### config.mk
export PLATFORM = asap7
export DESIGN_NAME = tlu_emulator
export DESIGN_NICKNAME = d
export VERILOG_FILES = /design/src/rtl/tlu_emulator_pkg.sv /design/src/rtl/tlu_emulator_input_sync.sv /design/src/rtl/tlu_emulator.sv
export SDC_FILE = /design/constraint.sdc
export NUM_CORES = 1
export LEC_CHECK = 0
export BUFFER_PORTS_ARGS = -buffer_cell BUFx2_ASAP7_75t_R
export CAP_MARGIN = 30
export CORE_MARGIN = 3
export CORE_UTILIZATION = 63
export CORNER = TC
export CTS_CLUSTER_DIAMETER = 5
export CTS_CLUSTER_SIZE = 28
export DETAILED_ROUTE_END_ITERATION = 12
export GPL_ROUTABILITY_DRIVEN = 0
export PLACE_DENSITY = 0.87
export SLEW_MARGIN = 20
export SYNTH_ARGS = -nofsm -noshare
export SYNTH_HDL_FRONTEND = slang
export SYNTH_HIERARCHICAL = 1
export SYNTH_MINIMUM_KEEP_SIZE = 0
export SYNTH_SLANG_ARGS = --single-unit
### constraint.sdc
# times in ps, capacitances in fF
create_clock -name BUS_CLK -period 1340 [get_ports BUS_CLK]
set_input_delay 201 -clock BUS_CLK [delete_from_list [all_inputs] [get_ports BUS_CLK]]
set_output_delay 201 -clock BUS_CLK [all_outputs]
set_load 0.5 [all_outputs]
### src/rtl/tlu_emulator_pkg.sv
`default_nettype none
// ============================================================================
// Module   : tlu_emulator_pkg
// Brief    : Mode and FSM encodings shared by the TLU emulator and the
//            DUT-side TLU controller.
// Revision : 1.0 - initial release
// ============================================================================
package tlu_emulator_pkg;

    typedef logic [1:0] tlu_mode_t;

    localparam tlu_mode_t TLU_MODE_DISABLED  = 2'b00;
    localparam tlu_mode_t TLU_MODE_NO_HS     = 2'b01;
    localparam tlu_mode_t TLU_MODE_SIMPLE_HS = 2'b10;
    localparam tlu_mode_t TLU_MODE_DATA_HS   = 2'b11;

    localparam logic [2:0] TLU_ST_IDLE         = 3'd0;
    localparam logic [2:0] TLU_ST_TRIG         = 3'd1;
    localparam logic [2:0] TLU_ST_DATA         = 3'd2;
    localparam logic [2:0] TLU_ST_WAIT_RELEASE = 3'd3;
    localparam logic [2:0] TLU_ST_RST_PULSE    = 3'd4;
    localparam logic [2:0] TLU_ST_HOLDOFF      = 3'd5;

    function automatic logic tlu_mode_handshake(input tlu_mode_t mode);
        return (mode == TLU_MODE_SIMPLE_HS) || (mode == TLU_MODE_DATA_HS);
    endfunction

endpackage
`default_nettype wire

### src/rtl/tlu_emulator_input_sync.sv
`default_nettype none
// ============================================================================
// Module   : tlu_emulator_input_sync
// Brief    : 3-FF synchronizer with a registered rising-edge flag aligned to
//            the synchronized level (3-cycle latency for both).
// Revision : 1.0 - initial release
// ============================================================================
module tlu_emulator_input_sync (
    input  logic clk,
    input  logic rst_n,
    input  logic async_in,
    output logic level,
    output logic rise
);

    logic [2:0] sync_ff;
    logic       rise_q;

    always_ff @(posedge clk or negedge rst_n) begin
        if (!rst_n) begin
            sync_ff <= 3'b000;
            rise_q  <= 1'b0;
        end else begin
            sync_ff <= {sync_ff[1:0], async_in};
            rise_q  <= sync_ff[1] & ~sync_ff[2];
        end
    end

    assign level = sync_ff[2];
    assign rise  = rise_q;

endmodule
`default_nettype wire

### src/rtl/tlu_emulator.sv
`default_nettype none
// ============================================================================
// Module   : tlu_emulator
// Brief    : EUDET TLU trigger-source emulator (trigger, handshake, serial
//            trigger number). Optional TLU_RESET pulse via TLU_EMULATOR_RESET_EN.
// Revision : 1.0 - initial release
// ============================================================================
module tlu_emulator #(
    parameter int TRIGGER_NUMBER_BITS = 16,
    parameter int HOLDOFF_CYCLES      = 4
) (
    input  logic                           BUS_CLK,
    input  logic                           BUS_RST_N,
    input  logic                           ENABLE,
    input  logic [1:0]                     MODE,
    input  logic                           TRIGGER_REQ,
    input  logic [7:0]                     TRIGGER_PULSE_LEN,
    input  logic [15:0]                    TIMEOUT,
    input  logic                           MSB_FIRST,
    input  logic                           LOAD_NUMBER,
    input  logic [TRIGGER_NUMBER_BITS-1:0] LOAD_VALUE,
    input  logic                           RESET_REQ,
    input  logic                           CLEAR_ERROR,
    input  logic                           TLU_CLOCK,
    input  logic                           TLU_BUSY,
    output logic                           TLU_TRIGGER,
    output logic                           TLU_RESET,
    output logic [TRIGGER_NUMBER_BITS-1:0] TRIGGER_NUMBER,
    output logic                           BUSY,
    output logic                           TIMEOUT_ERROR,
    output logic                           REQ_DROPPED
);

    import tlu_emulator_pkg::*;

    localparam int         NB        = TRIGGER_NUMBER_BITS;
    localparam logic [15:0] HOLD_LAST = (HOLDOFF_CYCLES > 1) ? 16'(HOLDOFF_CYCLES - 1) : 16'd0;

    logic busy_lvl, busy_rise, clk_lvl, clk_rise;

    tlu_emulator_input_sync u_sync_busy (
        .clk      (BUS_CLK),
        .rst_n    (BUS_RST_N),
        .async_in (TLU_BUSY),
        .level    (busy_lvl),
        .rise     (busy_rise)
    );

    tlu_emulator_input_sync u_sync_clock (
        .clk      (BUS_CLK),
        .rst_n    (BUS_RST_N),
        .async_in (TLU_CLOCK),
        .level    (clk_lvl),
        .rise     (clk_rise)
    );

    logic [2:0]    state, state_nx;
    tlu_mode_t     mode_q, mode_nx;
    logic          msb_q, msb_nx;
    logic [15:0]   cnt, cnt_nx;
    logic [NB-1:0] sr, sr_nx, number, number_rev;
    logic          trig_q, trig_nx, rst_q, rst_nx, drop_q, err_q;
    logic          inc, clear_num, err_set, reset_take, accept_trig;
    logic [7:0]    len_last;
    logic          pulse_done, timeout_hit, hold_done;

    always_comb begin
        number_rev = '0;
        for (int i = 0; i < NB; i++) begin
            number_rev[i] = number[NB-1-i];
        end
    end

    // A pulse length of 0 behaves as 1; cnt counts cycles spent in the state.
    assign len_last    = (TRIGGER_PULSE_LEN == 8'd0) ? 8'd0 : TRIGGER_PULSE_LEN - 8'd1;
    assign pulse_done  = (cnt == {8'd0, len_last});
    assign timeout_hit = (TIMEOUT != 16'd0) && (cnt == TIMEOUT - 16'd1);
    assign hold_done   = (cnt >= HOLD_LAST);

`ifdef TLU_EMULATOR_RESET_EN
    assign reset_take = RESET_REQ && ENABLE && (state == TLU_ST_IDLE);
`else
    assign reset_take = 1'b0;
`endif

    assign accept_trig = TRIGGER_REQ && ENABLE && (state == TLU_ST_IDLE)
                         && (MODE != TLU_MODE_DISABLED) && !reset_take;

    always_comb begin
        state_nx  = state;
        mode_nx   = mode_q;
        msb_nx    = msb_q;
        cnt_nx    = cnt + 16'd1;
        sr_nx     = sr;
        trig_nx   = trig_q;
        rst_nx    = rst_q;
        inc       = 1'b0;
        clear_num = 1'b0;
        err_set   = 1'b0;
        case (state)
            TLU_ST_IDLE: begin
                cnt_nx  = 16'd0;
                trig_nx = 1'b0;
                rst_nx  = 1'b0;
                if (reset_take) begin
                    state_nx  = TLU_ST_RST_PULSE;
                    rst_nx    = 1'b1;
                    clear_num = 1'b1;
                end else if (accept_trig) begin
                    state_nx = TLU_ST_TRIG;
                    trig_nx  = 1'b1;
                    mode_nx  = MODE;
                    msb_nx   = MSB_FIRST;
                end
            end
            TLU_ST_TRIG: begin
                if (!tlu_mode_handshake(mode_q)) begin
                    if (pulse_done) begin
                        trig_nx  = 1'b0;
                        inc      = 1'b1;
                        cnt_nx   = 16'd0;
                        state_nx = TLU_ST_HOLDOFF;
                    end
                end else if (busy_lvl) begin
                    trig_nx = 1'b0;
                    cnt_nx  = 16'd0;
                    if (mode_q == TLU_MODE_DATA_HS) begin
                        state_nx = TLU_ST_DATA;
                        sr_nx    = msb_q ? number_rev : number;
                    end else begin
                        state_nx = TLU_ST_WAIT_RELEASE;
                    end
                end else if (timeout_hit) begin
                    err_set  = 1'b1;
                    trig_nx  = 1'b0;
                    cnt_nx   = 16'd0;
                    state_nx = TLU_ST_HOLDOFF;
                end else if (clk_rise) begin
                    cnt_nx = 16'd0;
                end
            end
            TLU_ST_DATA: begin
                if (!busy_lvl || (!clk_rise && timeout_hit)) begin
                    err_set  = busy_lvl;
                    inc      = 1'b1;
                    trig_nx  = 1'b0;
                    cnt_nx   = 16'd0;
                    state_nx = TLU_ST_HOLDOFF;
                end else if (clk_rise) begin
                    // Zero fill keeps the line low once the word is exhausted.
                    trig_nx = sr[0];
                    sr_nx   = {1'b0, sr[NB-1:1]};
                    cnt_nx  = 16'd0;
                end
            end
            TLU_ST_WAIT_RELEASE: begin
                if (!busy_lvl || (!clk_rise && timeout_hit)) begin
                    err_set  = busy_lvl;
                    inc      = 1'b1;
                    trig_nx  = 1'b0;
                    cnt_nx   = 16'd0;
                    state_nx = TLU_ST_HOLDOFF;
                end else if (clk_rise) begin
                    cnt_nx = 16'd0;
                end
            end
`ifdef TLU_EMULATOR_RESET_EN
            TLU_ST_RST_PULSE: begin
                if (pulse_done) begin
                    rst_nx   = 1'b0;
                    cnt_nx   = 16'd0;
                    state_nx = TLU_ST_HOLDOFF;
                end
            end
`endif
            TLU_ST_HOLDOFF: begin
                trig_nx = 1'b0;
                rst_nx  = 1'b0;
                if (hold_done) begin
                    cnt_nx   = 16'd0;
                    state_nx = TLU_ST_IDLE;
                end
            end
            default: begin
                trig_nx  = 1'b0;
                rst_nx   = 1'b0;
                cnt_nx   = 16'd0;
                state_nx = TLU_ST_IDLE;
            end
        endcase
        // Disabling aborts silently: no count, no error.
        if (!ENABLE) begin
            state_nx  = TLU_ST_IDLE;
            trig_nx   = 1'b0;
            rst_nx    = 1'b0;
            cnt_nx    = 16'd0;
            inc       = 1'b0;
            err_set   = 1'b0;
            clear_num = 1'b0;
        end
    end

    always_ff @(posedge BUS_CLK or negedge BUS_RST_N) begin
        if (!BUS_RST_N) begin
            state  <= TLU_ST_IDLE;
            mode_q <= TLU_MODE_DISABLED;
            msb_q  <= 1'b0;
            cnt    <= 16'd0;
            sr     <= '0;
            trig_q <= 1'b0;
            rst_q  <= 1'b0;
            drop_q <= 1'b0;
            err_q  <= 1'b0;
            number <= '0;
        end else begin
            state  <= state_nx;
            mode_q <= mode_nx;
            msb_q  <= msb_nx;
            cnt    <= cnt_nx;
            sr     <= sr_nx;
            trig_q <= trig_nx;
            rst_q  <= rst_nx;
            drop_q <= TRIGGER_REQ && !accept_trig;
            err_q  <= err_set | (err_q & ~CLEAR_ERROR);
            if (LOAD_NUMBER) begin
                number <= LOAD_VALUE;
            end else if (clear_num) begin
                number <= '0;
            end else if (inc) begin
                number <= number + 1'b1;
            end
        end
    end

    assign TLU_TRIGGER    = trig_q & ENABLE;
    assign TRIGGER_NUMBER = number;
    assign BUSY           = (state != TLU_ST_IDLE);
    assign TIMEOUT_ERROR  = err_q;
    assign REQ_DROPPED    = drop_q;

    logic unused_ok;
`ifdef TLU_EMULATOR_RESET_EN
    assign TLU_RESET = rst_q & ENABLE;
    assign unused_ok = busy_rise ^ clk_lvl;
`else
    assign TLU_RESET = 1'b0;
    assign unused_ok = busy_rise ^ clk_lvl ^ RESET_REQ ^ rst_q;
`endif

endmodule
`default_nettype wire

==> results of run 1 <==
worst paths after layout:
check | slack (ps) | cells past startpoint | start | endpoint
worst max-delay path | 749 | 10 | TRIGGER_PULSE_LEN[2] | TRIGGER_NUMBER[15]
worst min-delay path | 45 | 1 | u_sync_busy/sync_ff[0] | u_sync_busy/sync_ff[1]
worst max register to register | 862 | 9 | cnt[2] | cnt[15]
worst min register to register | 45 | 1 | u_sync_busy/sync_ff[0] | u_sync_busy/sync_ff[1]
max in group asynchronous | 1110 | 2 | BUS_RST_N | TRIGGER_NUMBER[8]
min in group asynchronous | 177 | 2 | BUS_RST_N | sr[3]
metrics by stage:
| step | cell area [sq um] | hold slack (ps) | utilization, % |
|---|---|---|---|
| after floorplan | 71.6 | 46.6 | - |
| after global placement | 76.7 | 46.9 | 73.6 |
| after detailed placement | 77.0 | 47.3 | 73.9 |
| after CTS | 78.3 | 45.1 | 75.2 |
| after global routing | 78.5 | 46.9 | 75.4 |
| final | 78.5 | 45.0 | 75.4 |
power breakdown:
| group | switching, uW | internal, uW | leakage (uW) |
|---|---|---|---|
| Clock | 22.8 | 11.5 | 0.00147 |
| Combinational | 39.1 | 42.1 | 0.0423 |
| Sequential | 14.9 | 62.5 | 0.0106 |
metal layers:
layer  wire length [um]  up-vias  global-route usage [%]  part of all wire [%]
M5                  108        0                    2.93                   7.6
M1                    -     1925                       -                     -
M4                  184       65                    2.77                    13
M3                  664      338                    12.0                    47
M7                    0        -                       0                     0
M2                  460     2707                    12.9                    32
M6                    0        0                       0                     0
registers in the layout (all words and copies together) (netlist names):
| name | cells |
|---|---|
| TIMEOUT_ERROR | 1 |
| u_sync_clock/sync_ff | 3 |
| cnt | 16 |
| mode_q | 2 |
| u_sync_busy/sync_ff | 3 |
| msb_q | 1 |
| REQ_DROPPED | 1 |
| TRIGGER_NUMBER | 16 |
| state | 3 |
| u_sync_clock/rise | 1 |
| sr | 16 |
| trig_q | 1 |
layout make-up:
cell class	count	area, sq um	share of cell area (%)
timing repair buffer	74	5.63	7.17
clock inverter	6	0.525	0.669
tap	74	2.16	2.75
inverter	63	2.84	3.62
clock buffer	10	0.831	1.06
sequential	64	24.3	30.9
tie	65	2.84	3.62
multi-input combinational	350	39.4	50.2
==> out/qor.csv, run 1 <==
stage,metric,value,unit
status,result of the run,completed,
grt,global-route wire length before repair,2220,um
timing,clock period minus final worst setup slack,591,ps
power_and_ir_drop,Max VDD drop,1.58,mV
grt,global route total overflow,0,
drt,Detailed Route WL,1420,um
clock_network,CTS H-Tree Depth,3,
job,reported max-cap violation count,0,
clock_network,CTS tree,done,
clock_network,clock slew at the register clock pins of the worst setup and hold paths,36,ps
drt,"antenna viol nets, final",0,
clock_network,Post-CTS Resized,0,
floorplan,number of primary I/O pins,73,
timing,post-route setup TNS,0,ps
clock_network,deepest clock path buffer count,2,
timing,final hold vios,0,
clock_network,number of CTS-inserted buffers,9,
floorplan,Initial Utilization,66.2,%
drt,routed length per placed instance,2.01,um
setup_path,crit start category,primary input,
drt,via count of the routed design,5035,
setup_path,data required time of the worst path,1400,ps
yosys,Synth warnings,34,
setup_path,start-to-end type of the worst setup path,primary input to flip-flop,
floorplan,num rows,37,
timing,Max Slew Vio Count,0,
cells_and_area,diode count,0,
drt,number of vias per cell after detailed routing,7.13,
clock_network,clock sink total,64,
power_and_ir_drop,reported leakage power,0.0544,uW
cells_and_area,most frequent cells in the layout,"79 x BUFx2, 64 x DFFASRHQNx1, 64 x TIEHIx1",
clock_network,buffers inserted during post-CTS setup optimization,0,
setup_path,Critical-path top delay cell,OR5x1,
yosys,number of instances in the synthesized netlist,510,
timing,final worst-path setup slack,749,ps
drt,initial detailed-routing violation count,155,
placed_design,number of cells after detailed placement,689,
cells_and_area,fraction of layout instances using a drive strength above 1,39.9,%
setup_path,type of element capturing the critical path,flip-flop,
timing,Final setup violation count,0,
setup_path,cell occurring most often along the worst timing path,OR5x1,
cells_and_area,number of fill cells in the layout,531,
timing,worst slew slack as a fraction of its limit,37.1,%
setup_path,kind of cell adding the most delay to the critical path,simple AND/OR/NAND/NOR gates,
timing,Max Freq,1690,MHz
floorplan,floorplan die height,16.5,um
setup_path,Critical Path AT,651,ps
floorplan,die extent in x,16.5,um
timing,clk_skew,6.04,ps
timing,unrepaired setup endpoints after global routing,false,
timing,fraction of the cycle the final worst path needs,44.1,%
clock_network,quantity of hold-fixing buffers added after cts,0,
clock_network,cell chosen for the clock root,BUFx2,
yosys,combined area of all synthesized cells,68.9,sq um
setup_path,crit-path max cell delay,72,ps
setup_path,"Critical Path, Cell by Cell",BUFx2 -> OR5x1 -> OR4x2 -> AND2x2 -> XNOR2x2 -> AND5x1 -> AO32x1 -> NOR2x1 -> OR5x1 -> AO21x2,
grt,aggregate global-route resource usage,6.24,%
placed_design,Placement Setup Slack,688,ps
cells_and_area,post-synthesis to final-layout area growth,13.8,%
min_path,HP Class,flip-flop to flip-flop,
placed_design,Port Buffer Count,70,
power_and_ir_drop,Total Power Consumption,193,uW
grt,pin count of the biggest net entering global routing,65,
setup_path,highest net fanout along the worst path,10,
clock_network,"Clk Latency, worst-skew pair",65,ps
floorplan,die area,271,sq um
power_and_ir_drop,Cell Pwr Density,2460,mW/mm^2
grt,vias in the first global route,4634,
cells_and_area,"most common cell after layout, fill and taps aside",BUFx2,
drt,DR pass1 iterations,4,
setup_path,Crit path buffers/inverters,1,
floorplan,standard cell core area,104,sq um
drt,number of remaining DRC errors,0,
timing,worst slew pin tran,201,ps
cells_and_area,post-route insts no fill,706,
yosys,Post-Syn Area per Cell,0.135,sq um
cells_and_area,Final Net Count,679,
placed_design,placed wire-length estimate,1120,um
(Power assumes the default switching activity.)
==> inputs of run 2 (changes only) <==
--- a/config.mk
+++ b/config.mk
@@ -5,16 +5,17 @@
 export SDC_FILE = /design/constraint.sdc
 export NUM_CORES = 1
 export LEC_CHECK = 0
+export ABC_AREA = 1
 export BUFFER_PORTS_ARGS = -buffer_cell BUFx2_ASAP7_75t_R
 export CAP_MARGIN = 30
 export CORE_MARGIN = 3
-export CORE_UTILIZATION = 63
+export CORE_UTILIZATION = 55
 export CORNER = TC
 export CTS_CLUSTER_DIAMETER = 5
 export CTS_CLUSTER_SIZE = 28
 export DETAILED_ROUTE_END_ITERATION = 12
 export GPL_ROUTABILITY_DRIVEN = 0
-export PLACE_DENSITY = 0.87
+export PLACE_DENSITY = 0.8
 export SLEW_MARGIN = 20
 export SYNTH_ARGS = -nofsm -noshare
 export SYNTH_HDL_FRONTEND = slang
==> constraint.sdc (replaced) <==
# times in ps, capacitances in fF
create_clock -name BUS_CLK -period 480 [get_ports BUS_CLK]
set_input_delay 72 -clock BUS_CLK [delete_from_list [all_inputs] [get_ports BUS_CLK]]
set_output_delay 72 -clock BUS_CLK [all_outputs]
set_load 0.5 [all_outputs]
==> out/qor.csv, run 2 <==
stage,metric,value,unit
power_and_ir_drop,Cell Pwr Density,7040,mW/mm^2
floorplan,standard cell core area,158,sq um
clock_network,buffers inserted during post-CTS setup optimization,0,
drt,number of vias per cell after detailed routing,6.47,
clock_network,deepest clock path buffer count,2,
clock_network,clock sink total,64,
floorplan,number of primary I/O pins,73,
clock_network,quantity of hold-fixing buffers added after cts,0,
drt,number of remaining DRC errors,0,
timing,fraction of the cycle the final worst path needs,84.4,%
timing,post-route setup TNS,0,ps
timing,Final setup violation count,0,
setup_path,worst reg2reg path depth,10,
setup_path,cell count along the critical path,10,
timing,clock period minus final worst setup slack,405,ps
drt,initial detailed-routing violation count,83,
setup_path,worst reg2reg setup slack,75,ps
drt,"antenna viol nets, final",0,
setup_path,type of element capturing the critical path,flip-flop,
cells_and_area,"most common cell after layout, fill and taps aside",INVx1,
cells_and_area,post-synthesis to final-layout area growth,11.8,%
setup_path,"Critical Path, Cell by Cell",OR3x1 -> NOR2x1 -> NAND2x1 -> OR3x1 -> OR4x1 -> NOR2x1 -> AND2x2 -> NAND2x1 -> AO21x1 -> AOI21x1,
cells_and_area,diode count,0,
clock_network,CTS H-Tree Depth,3,
yosys,Post-Syn Area per Cell,0.122,sq um
job,reported max-cap violation count,0,
timing,final hold vios,0,
setup_path,Critical Path Sink,cnt[13],
drt,via count of the routed design,6197,
min_path,HP Class,primary input to flip-flop,
clock_network,number of CTS-inserted buffers,9,
clock_network,CTS tree,done,
power_and_ir_drop,reported leakage power,0.0683,uW
setup_path,worst reg2reg startpoint,cnt[1],
floorplan,die extent in x,18.8,um
floorplan,num rows,46,
setup_path,crit start category,flip-flop,
setup_path,highest net fanout along the worst path,7,
grt,vias in the first global route,5803,
drt,wire length on M2,660,um
setup_path,critical register-to-register path endpoint,cnt[13],
clock_network,cell chosen for the clock root,BUFx4,
drt,DR pass1 iterations,4,
yosys,combined area of all synthesized cells,89.7,sq um
timing,clk_skew,4.72,ps
yosys,number of instances in the synthesized netlist,733,
timing,Max Freq,2470,MHz
cells_and_area,fraction of layout instances using a drive strength above 1,28.2,%
setup_path,Crit. Startpoint,cnt[1],
clock_network,clock slew at the register clock pins of the worst setup and hold paths,21,ps
setup_path,data required time of the worst path,525,ps
timing,Max Slew Vio Count,0,
grt,global-route wire length before repair,2770,um
cells_and_area,Final Net Count,914,
setup_path,start-to-end type of the worst setup path,flip-flop to flip-flop,
cells_and_area,most frequent cells in the layout,"101 x INVx1, 76 x NAND2x1, 70 x NOR2x1, 70 x BUFx2",
drt,routed length per placed instance,1.79,um
timing,worst slew slack as a fraction of its limit,31.0,%
timing,worst slew pin tran,221,ps
status,result of the run,completed,
setup_path,Crit path buffers/inverters,0,
setup_path,crit-path max cell delay,89,ps
drt,Detailed Route WL,1710,um
floorplan,floorplan die height,18.8,um
floorplan,Initial Utilization,56.7,%
min_path,WHS Path Cells,1,
drt,M3 Wirelength,781,um
grt,pin count of the biggest net entering global routing,47,
drt,amount of wire on M4 after detailed routing,190,um
placed_design,Port Buffer Count,70,
power_and_ir_drop,Max VDD drop,2.39,mV
power_and_ir_drop,Total Power Consumption,706,uW
clock_network,"Clk Latency, worst-skew pair",63,ps
setup_path,kind of cell adding the most delay to the critical path,simple AND/OR/NAND/NOR gates,
timing,unrepaired setup endpoints after global routing,false,
yosys,Synth warnings,34,
setup_path,Critical-path top delay cell,DFFASRHQNx1,
grt,aggregate global-route resource usage,6.05,%
setup_path,Critical Path AT,450,ps
clock_network,Post-CTS Resized,0,
grt,global route total overflow,0,
placed_design,placed wire-length estimate,1430,um
floorplan,die area,352,sq um
run 2: changes by cell type in the layout (fill, tap and decap cells not counted), sizes merged, moves of 29 or more:
cell   change
NAND2     +61
NOR2      +58
OAI21     +45
INV       +43
OA211     -38
AOI21     +33
AO21      +30
NAND3     +29
run 2: worst min path at each step:
stage                                  from                      end
global route                       TLU_BUSY   u_sync_busy/sync_ff[0]
global placement    u_sync_clock/sync_ff[0]  u_sync_clock/sync_ff[1]
CTS                               TLU_CLOCK  u_sync_clock/sync_ff[0]
floorplan            u_sync_busy/sync_ff[0]   u_sync_busy/sync_ff[1]
detailed placement  u_sync_clock/sync_ff[0]  u_sync_clock/sync_ff[1]
finish                             TLU_BUSY   u_sync_busy/sync_ff[0]
run 2: power by group:
part | switching, uW | internal, uW | leakage [uW] | total (uW)
registers | 35.9 | 171 | 0.0104 | 207
clock network | 59.1 | 45.0 | 0.00175 | 104
logic | 230 | 166 | 0.0562 | 396
run 2: per-layer routing:
metal | vias up | GRT usage (%) | part of all wire (%)
M1 | 2525 | - | -
M2 | 3305 | 13.7 | 39
M3 | 306 | 11.3 | 46
M4 | 61 | 2.45 | 11
M5 | 0 | 2.11 | 4.7
M6 | 0 | 0 | 0
M7 | - | 0 | 0
run 2: layout make-up:
cell class	count	area (sq um)
Tap cell	92	2.68
Inverter	107	4.83
Tie cell	65	2.84
Clock inverter	5	0.394
Clock buffer	10	1.09
Timing Repair Buffer	84	6.50
Fill cell	877	58.0
Sequential cell	64	24.3
Multi-Input combinational cell	531	57.7
run 2: metrics by stage:
stage	setup slack, ps	std cells	utilization [%]	hold slack, ps	cell area [sq um]
after global routing	63.1	958	63.4	4.75	100
after CTS	76.3	958	63.4	7.04	100
after global placement	27.5	943	62.4	46.7	98.8
after detailed placement	23.2	943	62.4	47.3	98.8
final	74.8	958	63.4	9.47	100
after floorplan	67.6	794	-	46.6	92.4
==> inputs of run 3 (changes only) <==
--- a/config.mk
+++ b/config.mk
@@ -9,13 +9,13 @@
 export BUFFER_PORTS_ARGS = -buffer_cell BUFx2_ASAP7_75t_R
 export CAP_MARGIN = 30
 export CORE_MARGIN = 3
-export CORE_UTILIZATION = 55
+export CORE_UTILIZATION = 61
 export CORNER = TC
 export CTS_CLUSTER_DIAMETER = 5
 export CTS_CLUSTER_SIZE = 28
 export DETAILED_ROUTE_END_ITERATION = 12
 export GPL_ROUTABILITY_DRIVEN = 0
-export PLACE_DENSITY = 0.8
+export PLACE_DENSITY = 0.84
 export SLEW_MARGIN = 20
 export SYNTH_ARGS = -nofsm -noshare
 export SYNTH_HDL_FRONTEND = slang
==> constraint.sdc (replaced) <==
# times in ps, capacitances in fF
create_clock -name BUS_CLK -period 410 [get_ports BUS_CLK]
set_input_delay 61.5 -clock BUS_CLK [delete_from_list [all_inputs] [get_ports BUS_CLK]]
set_output_delay 61.5 -clock BUS_CLK [all_outputs]
set_load 0.5 [all_outputs]
==> out/qor.csv, run 3 (synthesized netlist as in run 2, its figures left out) <==
stage,metric,value,unit
clock_network,Post-CTS Resized,0,
power_and_ir_drop,reported leakage power,0.0756,uW
setup_path,worst reg2reg path depth,10,
setup_path,type of element capturing the critical path,flip-flop,
clock_network,clock sink total,64,
min_path,WHS Path Cells,2,
drt,routed length per placed instance,1.87,um
timing,unrepaired setup endpoints after global routing,false,
power_and_ir_drop,Total Power Consumption,865,uW
min_path,HP Class,primary input to flip-flop,
setup_path,worst reg2reg setup slack,15,ps
grt,pin count of the biggest net entering global routing,65,
drt,initial detailed-routing violation count,141,
power_and_ir_drop,Cell Pwr Density,8290,mW/mm^2
timing,worst slew slack as a fraction of its limit,65.3,%
drt,DR pass1 iterations,4,
floorplan,num rows,44,
status,result of the run,completed,
setup_path,data required time of the worst path,456,ps
setup_path,kind of cell adding the most delay to the critical path,simple AND/OR/NAND/NOR gates,
drt,number of vias per cell after detailed routing,6.69,
placed_design,Port Buffer Count,70,
setup_path,cell count along the critical path,10,
timing,clock period minus final worst setup slack,395,ps
setup_path,crit start category,flip-flop,
setup_path,Critical Path AT,441,ps
timing,worst slew pin tran,111,ps
placed_design,placed wire-length estimate,1540,um
cells_and_area,most frequent cells in the layout,"101 x INVx1, 76 x NAND2x1, 72 x BUFx2",
power_and_ir_drop,Max VDD drop,4.35,mV
placed_design,Placement Setup Slack,-6.72,ps
clock_network,deepest clock path buffer count,2,
clock_network,CTS tree,done,
setup_path,Crit path buffers/inverters,0,
cells_and_area,post-route insts no fill,993,
cells_and_area,Final Net Count,952,
timing,Max Slew Vio Count,0,
timing,worst slack on hold paths,5.17,ps
drt,Detailed Route WL,1860,um
cells_and_area,post-synthesis to final-layout area growth,16.3,%
clock_network,number of CTS-inserted buffers,9,
timing,final worst-path setup slack,15.3,ps
placed_design,number of cells after detailed placement,973,
floorplan,die extent in x,18.1,um
setup_path,crit-path max cell delay,78,ps
floorplan,floorplan die height,18.1,um
setup_path,"Critical Path, Cell by Cell",OR3x1 -> NOR2x1 -> NAND2x1 -> OR3x1 -> OR4x1 -> NOR2x1 -> AND2x2 -> NAND2x1 -> AO21x1 -> AOI21x1,
timing,fraction of the cycle the final worst path needs,96.3,%
timing,final hold vios,0,
cells_and_area,fraction of layout instances using a drive strength above 1,31.3,%
floorplan,number of primary I/O pins,73,
drt,"antenna viol nets, final",0,
grt,global route total overflow,0,
floorplan,standard cell core area,144,sq um
cells_and_area,number of fill cells in the layout,753,
cells_and_area,"most common cell after layout, fill and taps aside",INVx1,
clock_network,cell chosen for the clock root,BUFx4,
job,reported max-cap violation count,0,
clock_network,CTS H-Tree Depth,3,
timing,clk_skew,4.18,ps
setup_path,Critical-path top delay cell,DFFASRHQNx1,
grt,global-route wire length before repair,3040,um
cells_and_area,diode count,0,
clock_network,"Clk Latency, worst-skew pair",63,ps
drt,via count of the routed design,6639,
setup_path,start-to-end type of the worst setup path,flip-flop to flip-flop,
clock_network,clock slew at the register clock pins of the worst setup and hold paths,22,ps
timing,Final setup violation count,0,
floorplan,die area,329,sq um
drt,number of remaining DRC errors,0,
setup_path,highest net fanout along the worst path,6,
floorplan,Initial Utilization,62.4,%
timing,Max Freq,2530,MHz
grt,aggregate global-route resource usage,7.04,%
grt,vias in the first global route,6511,
==> run 3: cell types whose count changed in the layout (fill, tap and decap cells not counted), sizes merged <==
| cell | change |
|---|---|
| INV | +1 |
| BUF | +38 |
==> run 3: final cells by class <==
cell class | instances | area (sq um) | share of cell area (%)
timing repair buffer | 122 | 10.6 | 10.1
multi-input combinational | 531 | 57.7 | 55.3
sequential | 64 | 24.3 | 23.2
clock inverter | 6 | 0.525 | 0.503
clock buffer | 10 | 1.09 | 1.05
tap | 88 | 2.57 | 2.46
inverter | 107 | 4.83 | 4.62
tie | 65 | 2.84 | 2.72
==> run 3: repair_timing <==
action,CTS,global route
hold endpoints to repair,2,0
setup buffers,0,1
hold buffers,2,0
setup endpoints to repair,0,1
==> run 3: path summary, 6_finish.rpt <==
| path | from | endpoint |
|---|---|---|
| max | cnt[1] | cnt[13] |
| min | CLEAR_ERROR | TIMEOUT_ERROR |
| max reg2reg | cnt[1] | cnt[13] |
| min reg2reg | u_sync_clock/sync_ff[0] | u_sync_clock/sync_ff[1] |
| max in group asynchronous | BUS_RST_N | u_sync_clock/rise |
| min in group asynchronous | BUS_RST_N | cnt[1] |
==> run 3: power breakdown <==
| part | internal, uW | leakage (uW) | switching, uW | total (uW) |
|---|---|---|---|---|
| combinational | 217 | 0.0633 | 287 | 504 |
| sequential | 199 | 0.0104 | 31.9 | 231 |
| clock | 54.8 | 0.00193 | 75.0 | 130 |
| total | 471 | 0.0756 | 394 | 865 |
==> run 3: metrics by stage <==
stage          cell area (sq um)  setup TNS [ps]  utilization (%)
2_1_floorplan               92.4               0                -
3_3_place_gp                 102               0             71.1
3_5_place_dp                 102           -57.7             71.1
4_1_cts                      104               0             72.3
5_1_grt                      104               0             72.6
6_report                     104               0             72.6
==> run 3: per-layer routing <==
metal	track usage, %	wire length [um]
M2	14.9	615
M3	14.3	933
M4	2.53	213
M5	2.49	89
M6	0	3
M7	0	0
==> run 3: worst reg2reg max path: stages (launching register included) <==
cell and delay (ps):
DFFASRHQNx1 78, OR3x1 46, NOR2x1 23, NAND2x1 18
OR3x1 44, OR4x1 51, NOR2x1 32, AND2x2 32
NAND2x1 14, AO21x1 27, AOI21x1 13
